File: src/rtl/data_bus_router.sv
// Data-side interconnect: decodes CPU load/store accesses onto NUM_SLV slave regions, with
// ready handshake, wait-state timeout error and registered interrupt aggregation.
module data_bus_router #(
    parameter int unsigned ADDR_W  = 32,
    parameter int unsigned DATA_W  = 32,
    parameter int unsigned NUM_SLV = 4,
    parameter int unsigned SEL_LSB = 28,
    parameter int unsigned SEL_W   = 4,
    parameter int unsigned TIMEOUT = 15,
    localparam int unsigned IDX_W  = $clog2(NUM_SLV)
) (
    input  logic                      clk,
    input  logic                      rst,
    input  logic                      cpu_req_i,
    input  logic                      cpu_we_i,
    input  logic [ADDR_W-1:0]         cpu_addr_i,
    input  logic [DATA_W-1:0]         cpu_wdata_i,
    output logic [DATA_W-1:0]         cpu_rdata_o,
    output logic                      cpu_ready_o,
    output logic                      cpu_err_o,
    output logic [NUM_SLV-1:0]        slv_cre_o,
    output logic [NUM_SLV-1:0]        slv_cwe_o,
    output logic [ADDR_W-1:0]         slv_addr_o,
    output logic [DATA_W-1:0]         slv_wdata_o,
    input  logic [NUM_SLV*DATA_W-1:0] slv_rdata_i,
    input  logic [NUM_SLV-1:0]        slv_ready_i,
    input  logic [NUM_SLV-1:0]        slv_intreq_i,
    output logic                      intreq_o,
    output logic [IDX_W-1:0]          int_id_o
);

    localparam logic [SEL_W:0] NumSlvSel = (SEL_W + 1)'(NUM_SLV);
    localparam logic [7:0]     TimeoutM1 = 8'(TIMEOUT - 1);

    typedef enum logic [1:0] {
        StIdle,
        StAccess,
        StResp
    } state_e;

    state_e              state_q, state_d;
    logic [ADDR_W-1:0]   addr_q, addr_d;
    logic [DATA_W-1:0]   wdata_q, wdata_d;
    logic                we_q, we_d;
    logic [IDX_W-1:0]    sel_q, sel_d;
    logic [7:0]          cnt_q, cnt_d;
    logic [NUM_SLV-1:0]  cre_q, cre_d;
    logic [NUM_SLV-1:0]  cwe_q, cwe_d;
    logic                ready_q, ready_d;
    logic                err_q, err_d;
    logic [DATA_W-1:0]   rdata_q, rdata_d;
    logic                intreq_q, intreq_d;
    logic [IDX_W-1:0]    int_id_q, int_id_d;

    logic [SEL_W-1:0]    sel_in;
    logic                dec_err;
    logic [NUM_SLV-1:0]  sel_onehot;
    logic [DATA_W-1:0]   rdata_sel;

    assign sel_in     = cpu_addr_i[SEL_LSB +: SEL_W];
    assign dec_err    = ({1'b0, sel_in} >= NumSlvSel);
    assign sel_onehot = NUM_SLV'(1) << sel_in[IDX_W-1:0];
    assign rdata_sel  = slv_rdata_i[sel_q * DATA_W +: DATA_W];

    always_comb begin
        state_d = state_q;
        addr_d  = addr_q;
        wdata_d = wdata_q;
        we_d    = we_q;
        sel_d   = sel_q;
        cnt_d   = cnt_q;
        cre_d   = '0;
        cwe_d   = '0;
        ready_d = 1'b0;
        err_d   = 1'b0;
        rdata_d = '0;

        unique case (state_q)
            StIdle: begin
                if (cpu_req_i) begin
                    addr_d  = cpu_addr_i;
                    wdata_d = cpu_wdata_i;
                    we_d    = cpu_we_i;
                    cnt_d   = '0;
                    if (dec_err) begin
                        state_d = StResp;
                        ready_d = 1'b1;
                        err_d   = 1'b1;
                    end else begin
                        state_d = StAccess;
                        sel_d   = sel_in[IDX_W-1:0];
                        if (cpu_we_i) begin
                            cwe_d = sel_onehot;
                        end else begin
                            cre_d = sel_onehot;
                        end
                    end
                end
            end
            StAccess: begin
                // Only the strobed slave's ready is honoured.
                if (slv_ready_i[sel_q]) begin
                    state_d = StResp;
                    ready_d = 1'b1;
                    rdata_d = we_q ? '0 : rdata_sel;
                end else if (cnt_q == TimeoutM1) begin
                    state_d = StResp;
                    ready_d = 1'b1;
                    err_d   = 1'b1;
                end else begin
                    cnt_d = cnt_q + 8'd1;
                    cre_d = cre_q;
                    cwe_d = cwe_q;
                end
            end
            StResp: begin
                state_d = StIdle;
            end
            default: begin
                state_d = StIdle;
            end
        endcase
    end

    always_comb begin
        intreq_d = |slv_intreq_i;
        int_id_d = '0;
        for (int k = NUM_SLV - 1; k >= 0; k--) begin
            if (slv_intreq_i[k]) begin
                int_id_d = IDX_W'(k);
            end
        end
    end

    always_ff @(posedge clk or negedge rst) begin
        if (!rst) begin
            state_q  <= StIdle;
            addr_q   <= '0;
            wdata_q  <= '0;
            we_q     <= 1'b0;
            sel_q    <= '0;
            cnt_q    <= '0;
            cre_q    <= '0;
            cwe_q    <= '0;
            ready_q  <= 1'b0;
            err_q    <= 1'b0;
            rdata_q  <= '0;
            intreq_q <= 1'b0;
            int_id_q <= '0;
        end else begin
            state_q  <= state_d;
            addr_q   <= addr_d;
            wdata_q  <= wdata_d;
            we_q     <= we_d;
            sel_q    <= sel_d;
            cnt_q    <= cnt_d;
            cre_q    <= cre_d;
            cwe_q    <= cwe_d;
            ready_q  <= ready_d;
            err_q    <= err_d;
            rdata_q  <= rdata_d;
            intreq_q <= intreq_d;
            int_id_q <= int_id_d;
        end
    end

    assign cpu_rdata_o = rdata_q;
    assign cpu_ready_o = ready_q;
    assign cpu_err_o   = err_q;
    assign slv_cre_o   = cre_q;
    assign slv_cwe_o   = cwe_q;
    assign slv_addr_o  = addr_q;
    assign slv_wdata_o = wdata_q;
    assign intreq_o    = intreq_q;
    assign int_id_o    = int_id_q;

endmodule
File: config.mk
export PLATFORM = ihp-sg13g2
export DESIGN_NAME = data_bus_router
export DESIGN_NICKNAME = d
export VERILOG_FILES = /design/src/rtl/data_bus_router.sv
export SDC_FILE = /design/constraint.sdc
export NUM_CORES = 1
export LEC_CHECK = 0
export BUFFER_PORTS_ARGS = -buffer_cell sg13g2_buf_2
export CAP_MARGIN = 20
export CORE_MARGIN = 20
export CORE_UTILIZATION = 47
export CTS_CLUSTER_DIAMETER = 120
export CTS_CLUSTER_SIZE = 8
export DETAILED_ROUTE_END_ITERATION = 7
export PLACE_DENSITY_LB_ADDON = 0.2
export SYNTH_ARGS = -nofsm -noshare
export SYNTH_HDL_FRONTEND = slang
export SYNTH_SLANG_ARGS = --single-unit
File: constraint.sdc
create_clock -name clk -period 1.56 [get_ports clk]
set_clock_uncertainty 0.15 [all_clocks]
set_input_delay 0.156 -clock clk [delete_from_list [all_inputs] [get_ports clk]]
set_output_delay 0.156 -clock clk [all_outputs]
set_load 0.03 [all_outputs]
# --- After elaboration in Yosys (flattened, before gate mapping) ---
# Cells that the tools add are included.
totals:
  inputBits: 204
  register_bits: 122
op_classes:
  n_lt_le_gt_ge: 2
  n_eq_ne: 6
  bitwise_logic: 1
  muxes: 35
  addsub: 1
  n_reduce_logical: 7
  shifts: 2
op_table:
  columns: ["op", "count"]
  rows:
  - ["128-bit by 8-bit variable part select with 32-bit output", 1]
  - ["32-bit two-way mux", 3]
  - ["4-bit two-way mux", 8]
  - ["8-bit two-way mux", 3]
  - ["2-bit two-way mux", 8]
  - ["4-bit one-hot mux with 2 select lines", 2]
  - ["8-bit one-hot mux with 2 select lines", 1]
  - ["8-bit by 1-bit adder with 8-bit output (second input constant)", 1]
  - ["8-bit by 4-bit == test with 1-bit output (second input constant)", 1]
  - ["1-bit two-way mux", 6]
  - ["2-bit != test (second input constant)", 3]
  - ["4-bit by 3-bit greater-or-equal comparator with 1-bit output (second input constant)", 1]
  - ["1-bit one-hot mux with 2 select lines", 2]
  - ["2-bit one-hot mux with 2 select lines", 1]
  - ["2-bit AND reduction", 2]
  - ["4-bit AND reduction", 1]
  - ["4-bit OR reduction", 1]
  - ["1-bit by 2-bit left shift with 4-bit output (first input constant)", 1]
  - ["2-bit by 3-bit < comparator with 1-bit output (second input constant)", 1]
  - ["3-bit != test (second input constant)", 1]
  - ["3-bit AND reduction", 1]
  - ["1-bit binary-select mux with 2-bit select", 1]
  - ["2-bit by 1-bit == test with 1-bit output (second input constant)", 1]
  - ["2-bit zero test", 1]
  - ["other kinds (2)", 2]

# --- Logic depth before layout (Yosys ltp) ---
# Gate-level depths: netlist (run 1).
logic_depth:
  depth_word: 5
  mapped_depth: 6
  depth_no_buf: 4

# --- Least setup slack after synthesis (run 1) ---
# No wires, ideal clock.
synth_path:
  path_kind: "register -> register"
  startpoint: "reg sel_q[0]"
  endpoint: "reg rdata_q[0], in the netlist cpu_rdata_o[0]"
  t_arrival_ps: 1004
  setup_time_ps: 119
  period_less_slack_ps: 1272
  stages_incl_launch_ff: 5
  required_time_ps: 1291
  slack_ps: 288
  cell_sequence: "dfrbpq_1 > buf_16 > buf_1 > mux4_1 > nor2b_1"
synth_between:
  elab_chain_cells: 4
  word_cells_on_any_way: 6
  cone_classes: "shift: 1; mux: 5"
synth_rtl:
  columns: ["item", "line", "rtl"]
  rows:
  - ["start, declared", "45", "logic [IDX_W-1:0] sel_q, sel_d;"]
  - ["start signal, assigned", "155", "sel_q <= sel_d;"]
  - ["128-bit by 8-bit variable part select with 32-bit output or 1-bit binary-select mux with 2-bit select (tied branches)", "63, 102", null]
  - ["32-bit two-way mux or 1-bit two-way mux (tied branches)", "105, 102", null]
  - ["32-bit two-way mux *", "102", "if (slv_ready_i[sel_q]) begin"]
  - ["32-bit two-way mux *", "78", "unique case (state_q)"]
  - ["via rdata_d[0]", "51", "logic [DATA_W-1:0] rdata_q, rdata_d;"]
  - ["end signal, assigned", "161", "rdata_q <= rdata_d;"]
  - ["end, declared", "51", null]
# Mark *: on every way through the listed nets, which the timed path passes. The rest lies on a longest branch. The select of a mux whose other input is x is not followed.
# A chain may end at the register's enable or synchronous reset.

# --- Worst setup path in the final report (run 1) ---
layout_path:
  startpoint: "reg sel_q[0]"
  endpoint: "reg rdata_q[24], in the netlist cpu_rdata_o[24]"
# Same word-level chain as after synthesis.

==> results of run 1 <==
[Yosys cell counts]
cell      count
and4_1        1
nor2_1        7
nor4_2        1
o21ai_1      11
or3_1         1
nor3_1        6
buf_8         1
nand4_1       5
or2_1         2
a21o_1        8
nand3b_1      2
buf_4         3
buf_2        12
and3_1        1
nor4_1        2
nor2_2        2
nand2b_1      6
mux2_1       68
inv_1         7
mux4_1       33
buf_1        12
dfrbpq_1    122
nand3_1       5
a22oi_1       3
nor2b_1      34
and2_1        1
nand2_1       9
or4_1         3
buf_16        1
a21oi_1       3
[state kept, by name, summed over array words and instances, names as in the netlist]
| signal | count |
|---|---|
| cnt_q | 8 |
| cpu_err_o | 1 |
| cpu_rdata_o | 32 |
| cpu_ready_o | 1 |
| int_id_o | 2 |
| intreq_o | 1 |
| sel_q | 2 |
| slv_addr_o | 32 |
| slv_cre_o | 4 |
| slv_cwe_o | 4 |
| slv_wdata_o | 32 |
| state_q | 2 |
| we_q | 1 |
[per-stage QoR]
stage	util, %	cells	area (um2)	setup slack, ps	power, uW
after floorplan	-	372	9910	287.6	7409
after global placement	63.76	712	12930	173.4	8274
after detailed placement	63.76	712	12930	141.5	8319
after CTS	83.74	921	16980	30.86	12870
after global routing	85.95	948	17430	3.859	13480
final	85.95	948	17430	59.80	13140
[final cells by class]
class	instances	area, um2	share of cell area, %
Inverter	7	38.10	0.2187
Clock buffer	49	1504	8.632
Clock inverter	6	32.66	0.1874
Multi-Input combinational cell	214	3593	20.62
Sequential cell	122	5977	34.30
Timing Repair Buffer	550	6281	36.05
[worst max-delay path, delay by kind of cell, from the launching register on]
family / cells / cell delay [ps]
buffers and inverters: 3 / 650
muxes: 1 / 270
DFF: 1 / 230
and+or+nand+nor: 1 / 90
[cells by family (layout without fill, tap and decap cells)]
group	after synthesis	after routing	share of synthesized area (%)
mux	101	101	25.14
buf+inv	36	612	3.497
compound gates	25	25	2.635
flops	122	122	60.31
simple gates	88	88	8.422
[per-layer routing]
layer   GRT usage (%)  up-vias
Metal1              -     2635
Metal2          34.96     2851
Metal3          19.66      299
Metal4          1.400        2
Metal5              0        -
[final timing paths]
path / startpoint / end / slack [ps] / depth (start not counted)
hold / removal: slv_rdata_i[112] / cpu_rdata_o[16] / 2 / 3
min in group asynchronous: rst / slv_addr_o[2] / 270 / 2
setup / recovery: sel_q[0] / cpu_rdata_o[24] / 60 / 5
max in group asynchronous: rst / cpu_rdata_o[6] / 500 / 4
hold reg to reg: slv_wdata_o[9] / slv_wdata_o[9] / 170 / 1
setup reg to reg: sel_q[0] / cpu_rdata_o[24] / 60 / 5
[what timing repair did]
action | CTS | global route
endpoints found under the setup margin | 0 | 17
setup buffers | 0 | 2
hold endpoints to repair | 114 | 19
hold buffers | 154 | 25
resized for setup | 0 | 6
[power groups by stage]
stage | registers, uW | clock network (uW) | logic [uW]
after floorplan | 5810 | 0 | 1600
after global placement | 5310 | 0 | 2970
after detailed placement | 5320 | 0 | 3000
after CTS | 5300 | 4270 | 3300
after global routing | 5380 | 4460 | 3630
final | 5340 | 4300 | 3510
[cell usage in the layout, fill, tap and decap left out, drive strengths merged, types with 5 or more instances in the layout]
| master | netlist | final |
|---|---|---|
| dfrbpq | 122 | 122 |
| nand3 | 5 | 5 |
| a21o | 8 | 8 |
| o21ai | 11 | 11 |
| nor3 | 6 | 6 |
| nand2b | 6 | 6 |
| nor2 | 9 | 9 |
| inv | 7 | 13 |
| mux2 | 68 | 68 |
| nor2b | 34 | 34 |
| nand4 | 5 | 5 |
| dlygate4sd3 | 0 | 179 |
| buf | 29 | 420 |
| mux4 | 33 | 33 |
| nand2 | 9 | 9 |
==> summary.md, run 1 <==
| Metric | Value |
|---|---|
| Max stage delay on crit path | `about 270 ps` |
| Worst EP required | `approximately 1700 ps` |
| HP Class | `in -> reg` |
| Comb pwr share | `26.7%` |
| Well tap count | `0` |
| Core area | `20270 um2` |
| IR drop worst, VDD | `9899 uV` |
| Max FO, Critical Path | `8` |
| CTS clk-pin slew, worst paths | `about 20 ps` |
| Hpwl dp | `between 20 and 25 mm` |
| Avg WL per Cell | `40.09 um` |
| Leak Pwr | `0.4037 uW` |
| Outcome | `finished, violations left` |
| Slew Viols, Final | `0` |
| First-pass GRT wire length | `49.41 mm` |
| RSZ-0062 raised after global routing | `false` |
| Crit path cell chain | `buf_2 > buf_2 > buf_4 > mux4_1 > nor2b_1` |
| Max_cap viols | `0` |
| Critical Path Start Type | `flop` |
| Post-synthesis net count | `576` |
| Slowest cell on crit path | `mux4_1` |
| Port Buffer Count | `312` |
| Max-fanout violation count | `1` |
| Fin Hold WS | `approximately 2 ps` |
| CTS buffer count | `49` |
| Yosys reg bits | `approximately 120` |
| Final TNS setup | `0 ps` |
| Root buf cell | `buf_8` |
| Sw power | `between 3000 and 4000 uW` |
| Initial core utilization | `48.88%` |
| Max-slew headroom | `84.21%` |
| Distinct cells, synth | `30` |
| GR Overflow Total | `0` |
| Rows | `37` |
| Vias in the first global route | `~5700` |
| FMAX | `666.6 MHz` |
| Final period util | `96.17%` |
| Via count | `~5800` |
| Ranking of synthesized cells by area | `dfrbpq_1 60%, mux4_1 13%, mux2_1 12%` |
| Yosys top cell by area | `dfrbpq_1` |
| Drt total wl | `38.00 mm` |
| Final setup viols | `0` |
| Overall Global Routing Usage | `13.52%` |
| Area Overhead vs Synth | `75.83%` |
| Synth warn | `1` |
| N_diodes | `0` |
| Final hold violation count | `0` |
| Initial antenna violation count | `0` |
| Routed Antenna Nets | `0` |
| Pwr Density | `754.0 nW/um2` |
| Failing checks | `fanout limit` |
| Clock share of power | `roughly 33%` |
| Die area | `34300 um2` |
| Vias per Instance | `6.104` |
| DRC viols | `0` |
| GPL Wtd Cong | `about 0.64` |
| Switching part of the total | `23.52%` |
| CTS tree | `built` |
| Routed Metal3 length | `between 15 and 20 mm` |
| Worst skew pair latency | `360 ps` |
| Sequential area share after synthesis | `between 60% and 70%` |
| Kind of critical path | `reg -> reg` |
| Ports | `313` |
| Avg Inst Size Synth | `26.64 um2` |
| H-tree lvl count | `5` |
| CP dominant cell by count | `buf_2` |
| Post-Syn Area | `a little under 10000 um2` |
| DR top layer | `Metal5` |
| Gate Count Post-Synth | `372` |
| Sink Count | `122` |
| Layout fillers | `542` |
| Worst Setup End Kind | `flop` |
| Yosys top cell area share | `~60%` |
| Chip width | `185.2 um` |
| Die Span Y | `185.2 um` |
| Flop pwr share | `between 40% and 50%` |
| Routed length on Metal4 | `2.644 mm` |
| Min Tclk post-route | `1500 ps` |
| Tightest Pin Transition | `between 300 and 400 ps` |
| Wire length on Metal2 | `19.48 mm` |
| Maximum clock path buffer count | `3` |
| Power Internal | `about 10000 uW` |
| DRT iter0 DRCs | `about 530` |
| Largest net degree at the start of global routing | `17` |
| Proportion of layout cells with a drive suffix above 1 | `around two fifths` |
| Final #Nets | `1148` |
| Worst Path Arrival | `1590 ps` |
| TritonRoute pass-1 iters | `5` |
(Power assumes the default switching activity.)
==> run 2: changes to the inputs <==
Settings changed: CORE_UTILIZATION 47 to 35, GPL_TIMING_DRIVEN set to 0.
==> run 2 against run 1 <==
  * The flow still finishes with violations (fanout limit)
  * Sequential power down 1%
  * Worst setup slack better by 6.5 ps
  * Total power down 0.40%
  * Cell count up 1.3%
  * First-iteration DRC count fell by 50%
  * Sequential share of layout area shrank 0.28 points
  * Combinational power is 2% higher
  * Sequential cell count unchanged
  * Critical path type unchanged
  * Critical endpoint is now cpu_rdata_o[3]
  * Largest cell class unchanged
==> summary.md, run 2 (synthesis results as in run 1) <==
| Metric | Value |
|---|---|
| Die area | `43380 um2 (+26%)` |
| N_diodes | `0 (unchanged)` |
| Via count | `5374 (-7.1%)` |
| Tightest Pin Transition | `410.2 ps (+14.15 ps)` |
| Overall Global Routing Usage | `9.514% (-4.0 points)` |
| Max FO, Critical Path | `8 (unchanged)` |
| GR Overflow Total | `0 (unchanged)` |
| Rows | `43 (+16%)` |
| Outcome | `finished, violations left` |
| Area Overhead vs Synth | `77.28%` |
| DRC viols | `0 (unchanged)` |
| Worst EP required | `1660 ps (about the same)` |
| TritonRoute pass-1 iters | `6 (+1)` |
| Maximum clock path buffer count | `3 (unchanged)` |
| Kind of critical path | `reg -> reg` |
| Initial antenna violation count | `0 (unchanged)` |
| First-pass GRT wire length | `45.04 mm (-8.8%)` |
| Wire length on Metal2 | `17.13 mm (-12%)` |
| CTS clk-pin slew, worst paths | `20 ps (about the same)` |
| HP Class | `in -> async` |
| Root buf cell | `buf_8` |
| Vias in the first global route | `5636 (-1.2%)` |
| Layout fillers | `1174 (+120%)` |
| Slew Viols, Final | `0 (unchanged)` |
| Routed Antenna Nets | `0 (unchanged)` |
| CTS tree | `built` |
| Leak Pwr | `0.8179 uW (+100%)` |
| Area of the multi-input gates | `3587 um2 (-0.15%)` |
| Failing checks | `fanout limit` |
| Max_cap viols | `0 (unchanged)` |
| Well tap count | `0 (unchanged)` |
| Final hold violation count | `0 (unchanged)` |
| Vias per Instance | `5.598 (-8.3%)` |
| Drt total wl | `33.50 mm (-12%)` |
| Max-fanout violation count | `1 (unchanged)` |
| Core area | `27310 um2 (+35%)` |
| Avg WL per Cell | `34.90 um (-13%)` |
| Final period util | `95.75% (-0.42 points)` |
| Worst skew pair latency | `360 ps (about the same)` |
| Most frequent cells in the layout | `330 x buf_2, 183 x dlygate4sd3_1, 122 x dfrbpq_1, 68 x mux2_1, 43 x buf_1` |
| Final setup viols | `0 (unchanged)` |
| Pre-CTS setup slack | `-36.75 ps (-178.3 ps)` |
| Largest net degree at the start of global routing | `17 (unchanged)` |
| Final #Nets | `1160 (+1.0%)` |
| FMAX | `669.5 MHz (+0.44%)` |
| Initial core utilization | `36.29% (-13 points)` |
| Hpwl dp | `22.02 mm (+2.1%)` |
| Die Span Y | `208.3 um (+12%)` |
| Routed Metal3 length | `15.55 mm (-2.1%)` |
| Proportion of layout cells with a drive suffix above 1 | `40.42% (-0.30 points)` |
| FF+latch area | `5977 um2 (unchanged)` |
| Sink Count | `122 (unchanged)` |
| Routed length on Metal4 | `828 um (-69%)` |
| Ports | `313 (unchanged)` |
| Max-slew headroom | `83.64% (-0.56 points)` |
| Most common cell after layout, fill and taps aside | `buf_2` |
| Worst Path Arrival | `1590 ps (about the same)` |
| DR top layer | `Metal4` |
| Setup WS post-layout | `66.31 ps (+6.518 ps)` |
| Worst Setup End Kind | `flop` |
| H-tree lvl count | `5 (unchanged)` |
| Pwr Density | `744.9 nW/um2 (-1.2%)` |
| Chip width | `208.3 um (+12%)` |
| IR drop worst, VDD | `4455 uV (-55%)` |
| Port Buffer Count | `310 (-0.64%)` |
| Core Util, Final | `64.34% (-22 points)` |
| DRT iter0 DRCs | `268 (-50%)` |
| Critical Path Start Type | `flop` |
| Min Tclk post-route | `1494 ps (-6.518 ps)` |
| CTS buffer count | `49 (unchanged)` |
| GPL Wtd Cong | `0.6564 (+2.1%)` |
## run 2: changes by cell type in the layout (fill, tap and decap cells not counted), moves of 3 or more
| cell | change |
|---|---|
| buf_1 | +5 |
| buf_2 | +5 |
| buf_4 | -3 |
| dlygate4sd3_1 | +4 |
## run 2: power by group
group          internal, uW  switching, uW  total [uW]
combinational          2030           1530        3570
clock                  3040           1190        4240
sequential             5070            213        5280
total                 10100           2940       13100
## run 2: final timing paths
kind / start / end / slack, ps / cells after the start
setup / recovery: sel_q[0] / cpu_rdata_o[3] / 70 / 5
hold / removal: rst / slv_cwe_o[2] / 20 / 2
setup reg to reg: sel_q[0] / cpu_rdata_o[3] / 70 / 5
hold reg to reg: slv_cwe_o[1] / slv_cwe_o[1] / 160 / 1
max in group asynchronous: rst / slv_addr_o[16] / 550 / 5
min in group clk: slv_rdata_i[98] / cpu_rdata_o[2] / 20 / 3
## run 2: metal layers
| layer | vias up | global-route usage, % |
|---|---|---|
| Metal5 | - | 0 |
| Metal4 | 0 | 0.2687 |
| Metal3 | 128 | 15.94 |
| Metal2 | 2586 | 22.54 |
| Metal1 | 2660 | - |
## run 2: per-stage QoR
step                TNS (ps)  hold WS [ps]  std cells  power [uW]  instance area, um2
global route          -14.33         2.994        960       13520               17570
global placement      -51190         136.5        682        8313               12720
detailed placement    -363.8         140.7        719        8401               12990
floorplan                  0         61.85        372        7409                9910
CTS                        0        -38.92        932       13010               17090
finish                     0         17.28        960       13090               17570
## run 2: timing repair
item,4_1_cts,5_1_grt
hold endpoints to repair,112,23
cloned,0,0
hold buffers,156,27
endpoints found under the setup margin,8,64
setup buffers,2,1
gates resized for setup,0,8
pin swaps,0,0
## run 2: layout make-up
type / instances / share of cell area [%]
plain buffers: 29 / 1.756
clock buffers: 49 / 8.561
flip-flops and latches: 122 / 34.02
inverters: 7 / 0.2169
clock inverters: 6 / 0.1859
repair buffers: 533 / 34.84
multi-input cells: 214 / 20.42
## run 2: critical path: stages, from the launching register on
cell      delay (ps)
dfrbpq_1         210
buf_16           100
buf_1            130
buf_1            360
mux4_1           340
nor2b_1           80
==> run 3: changes to the inputs <==
Settings changed: SETUP_SLACK_MARGIN set to 0.15.
==> run 3 against run 2 <==
  * The run still ends with fanout limit unresolved
  * Global-route usage barely moved
  * Highest routed layer unchanged
  * Cell count rose by 0.42%
  * Critical endpoint is now cpu_rdata_o[0]
  * Sequential share of layout area fell by 0.16 points
==> summary.md, run 3 (synthesis results as in run 1) <==
| Metric | Value |
|---|---|
| Rows | `43 (unchanged)` |
| Max-fanout violation count | `1 (unchanged)` |
| HP Class | `in -> async` |
| Root buf cell | `buf_8` |
| Tightest Pin Transition | `369.7 ps (-40.50 ps)` |
| Design Area, Final | `17660 um2 (+0.51%)` |
| DRT iter0 DRCs | `250 (-6.7%)` |
| Worst EP required | `1660 ps (about the same)` |
| Slowest cell on crit path | `dlygate4sd3_1` |
| Drt total wl | `33.51 mm (about the same)` |
| IR drop worst, VDD | `4711 uV (+5.8%)` |
| RSZ-0062 raised after global routing | `true` |
| TritonRoute pass-1 iters | `4 (-2)` |
| Routed length on Metal4 | `1.189 mm (+44%)` |
| Final setup viols | `0 (unchanged)` |
| Final #Nets | `1164 (+0.34%)` |
| Leak Pwr | `0.8128 uW (-0.61%)` |
| Area Overhead vs Synth | `78.18%` |
| Worst R2R End | `cpu_rdata_o[0]` |
| Core area | `27310 um2 (unchanged)` |
| Port Buffer Count | `310 (unchanged)` |
| Outcome | `finished, violations left` |
| Die Span Y | `208.3 um (unchanged)` |
| Vias in the first global route | `5624 (-0.21%)` |
| Reg-to-Reg Start | `sel_q[0]` |
| Most common cell after layout, fill and taps aside | `buf_2` |
| N_diodes | `0 (unchanged)` |
| Critical Path Start Type | `flop` |
| Proportion of layout cells with a drive suffix above 1 | `41.39% (+0.97 points)` |
| Maximum clock path buffer count | `3 (unchanged)` |
| Wire length on Metal2 | `17.05 mm (-0.47%)` |
| Top delay family on crit path | `buffers and inverters` |
| Crit path cell chain | `buf_16 > buf_1 > mux4_1 > dlygate4sd3_1 > nor2b_1` |
| Overall Global Routing Usage | `9.507% (about the same)` |
| Failing checks | `fanout limit` |
| Routed Antenna Nets | `0 (unchanged)` |
| Ports | `313 (unchanged)` |
| CTS clk-pin slew, worst paths | `20 ps (about the same)` |
| Die area | `43380 um2 (unchanged)` |
| Min Tclk post-route | `1441 ps (-53.00 ps)` |
| Worst skew pair latency | `360 ps (about the same)` |
| GR Overflow Total | `0 (unchanged)` |
| First-pass GRT wire length | `45.09 mm (about the same)` |
| FF+latch area | `5978 um2 (about the same)` |
| Pre-CTS setup slack | `-36.75 ps (unchanged)` |
| Fin Hold WS | `19.46 ps (+2.178 ps)` |
| # placed instances | `719 (unchanged)` |
| Max stage delay on crit path | `390 ps (+30 ps)` |
| Initial core utilization | `36.29% (unchanged)` |
| Avg WL per Cell | `34.76 um (-0.41%)` |
| Final period util | `92.35% (-3.4 points)` |
| CTS tree | `built` |
| Worst Setup End Kind | `flop` |
| Max_cap viols | `0 (unchanged)` |
| GPL Wtd Cong | `0.6564 (unchanged)` |
| H-tree lvl count | `5 (unchanged)` |
| Sink Count | `122 (unchanged)` |
| Routed Metal3 length | `15.27 mm (-1.8%)` |
| Max FO, Critical Path | `7 (-1)` |
| Kind of critical path | `reg -> reg` |
| CTS buffer count | `49 (unchanged)` |
| Final hold violation count | `0 (unchanged)` |
| Worst path bufs/invs | `3 (unchanged)` |
| Pwr Density | `743.6 nW/um2 (-0.16%)` |
| FMAX | `694.1 MHz (+3.7%)` |
| Chip width | `208.3 um (unchanged)` |
| DP Area | `12990 um2 (unchanged)` |
| Worst reg2reg setup slack | `120 ps (+50 ps)` |
| Via count | `5402 (+0.52%)` |
| Slew Viols, Final | `0 (unchanged)` |
| Well tap count | `0 (unchanged)` |
| Largest net degree at the start of global routing | `17 (unchanged)` |
| Setup WS post-layout | `119.3 ps (+53.00 ps)` |
| Area of the multi-input gates | `3594 um2 (+0.20%)` |
| Most frequent cells in the layout | `333 x buf_2, 183 x dlygate4sd3_1, 121 x dfrbpq_1, 68 x mux2_1, 39 x buf_1` |
| Vias per Instance | `5.604 (+0.10%)` |
| Initial antenna violation count | `0 (unchanged)` |
| Hpwl dp | `22.02 mm (unchanged)` |
| Final cell count without fillers | `964 (+0.42%)` |
| R2r worst-path depth | `5 (unchanged)` |
| DRC viols | `0 (unchanged)` |
| Max-slew headroom | `85.26% (+1.6 points)` |
| Worst Path Arrival | `1540 ps (-50 ps)` |
| Layout fillers | `1168 (-0.51%)` |
[run 3: changes by cell type in the layout (fill, tap and decap cells not counted), sizes merged]
cell / before / now
buf: 428 / 432
[run 3: per-stage QoR]
step / setup TNS [ps] / util (%) / total power, uW
2_1_floorplan: 0 / - / 7409
3_3_place_gp: -51190 / 46.59 / 8313
3_5_place_dp: -363.8 / 47.57 / 8401
4_1_cts: 0 / 62.71 / 13020
5_1_grt: 0 / 64.66 / 13570
6_report: 0 / 64.66 / 13130
[run 3: repair_timing]
item                                    in CTS  in global routing
setup buffers                                2                  5
endpoints found under the hold margin      112                 23
hold buffers                               156                 27
pin swaps                                    1                  6
endpoints found under the setup margin      89                 45
gates resized for setup                     16                 11
[run 3: worst max path at each step]
stage | start | end | slack, ps | depth (start not counted)
after global routing | sel_q[0] | cpu_rdata_o[0] | 70 | 5
after global placement | rst | cpu_rdata_o[1] | -460 | 1
after floorplan | sel_q[0] | cpu_rdata_o[0] | 290 | 4
after CTS | sel_q[0] | cnt_q[2] | 130 | 7
after detailed placement | cpu_req_i | slv_addr_o[25] | -40 | 7
final | sel_q[0] | cpu_rdata_o[0] | 120 | 5
[run 3: routing by layer]
metal / GRT usage, % / vias up / part of all wire [%]
Metal1: - / 2670 / -
Metal2: 22.60 / 2565 / 51
Metal3: 15.88 / 167 / 46
Metal4: 0.2584 / 0 / 3.5
Metal5: 0 / - / 0
[run 3: where the power goes]
part	switching, uW	total (uW)	internal [uW]
combinational	1540	3610	2070
sequential	211	5280	5070
clock	1190	4240	3040
[run 3: cell type report]
type | count | share of cell area [%]
repair buffers | 537 | 35.10
flip-flops and latches | 122 | 33.86
multi-input cells | 214 | 20.36
clock buffers | 49 | 8.518
plain buffers | 29 | 1.767
inverters | 7 | 0.2158
clock inverters | 6 | 0.1850
[run 3: worst reg2reg max path, stage by stage (launching register included)]
cell           delay (ps)
dfrbpq_2              200
buf_16                 80
buf_1                 160
mux4_1                280
dlygate4sd3_1         390
nor2b_1                70
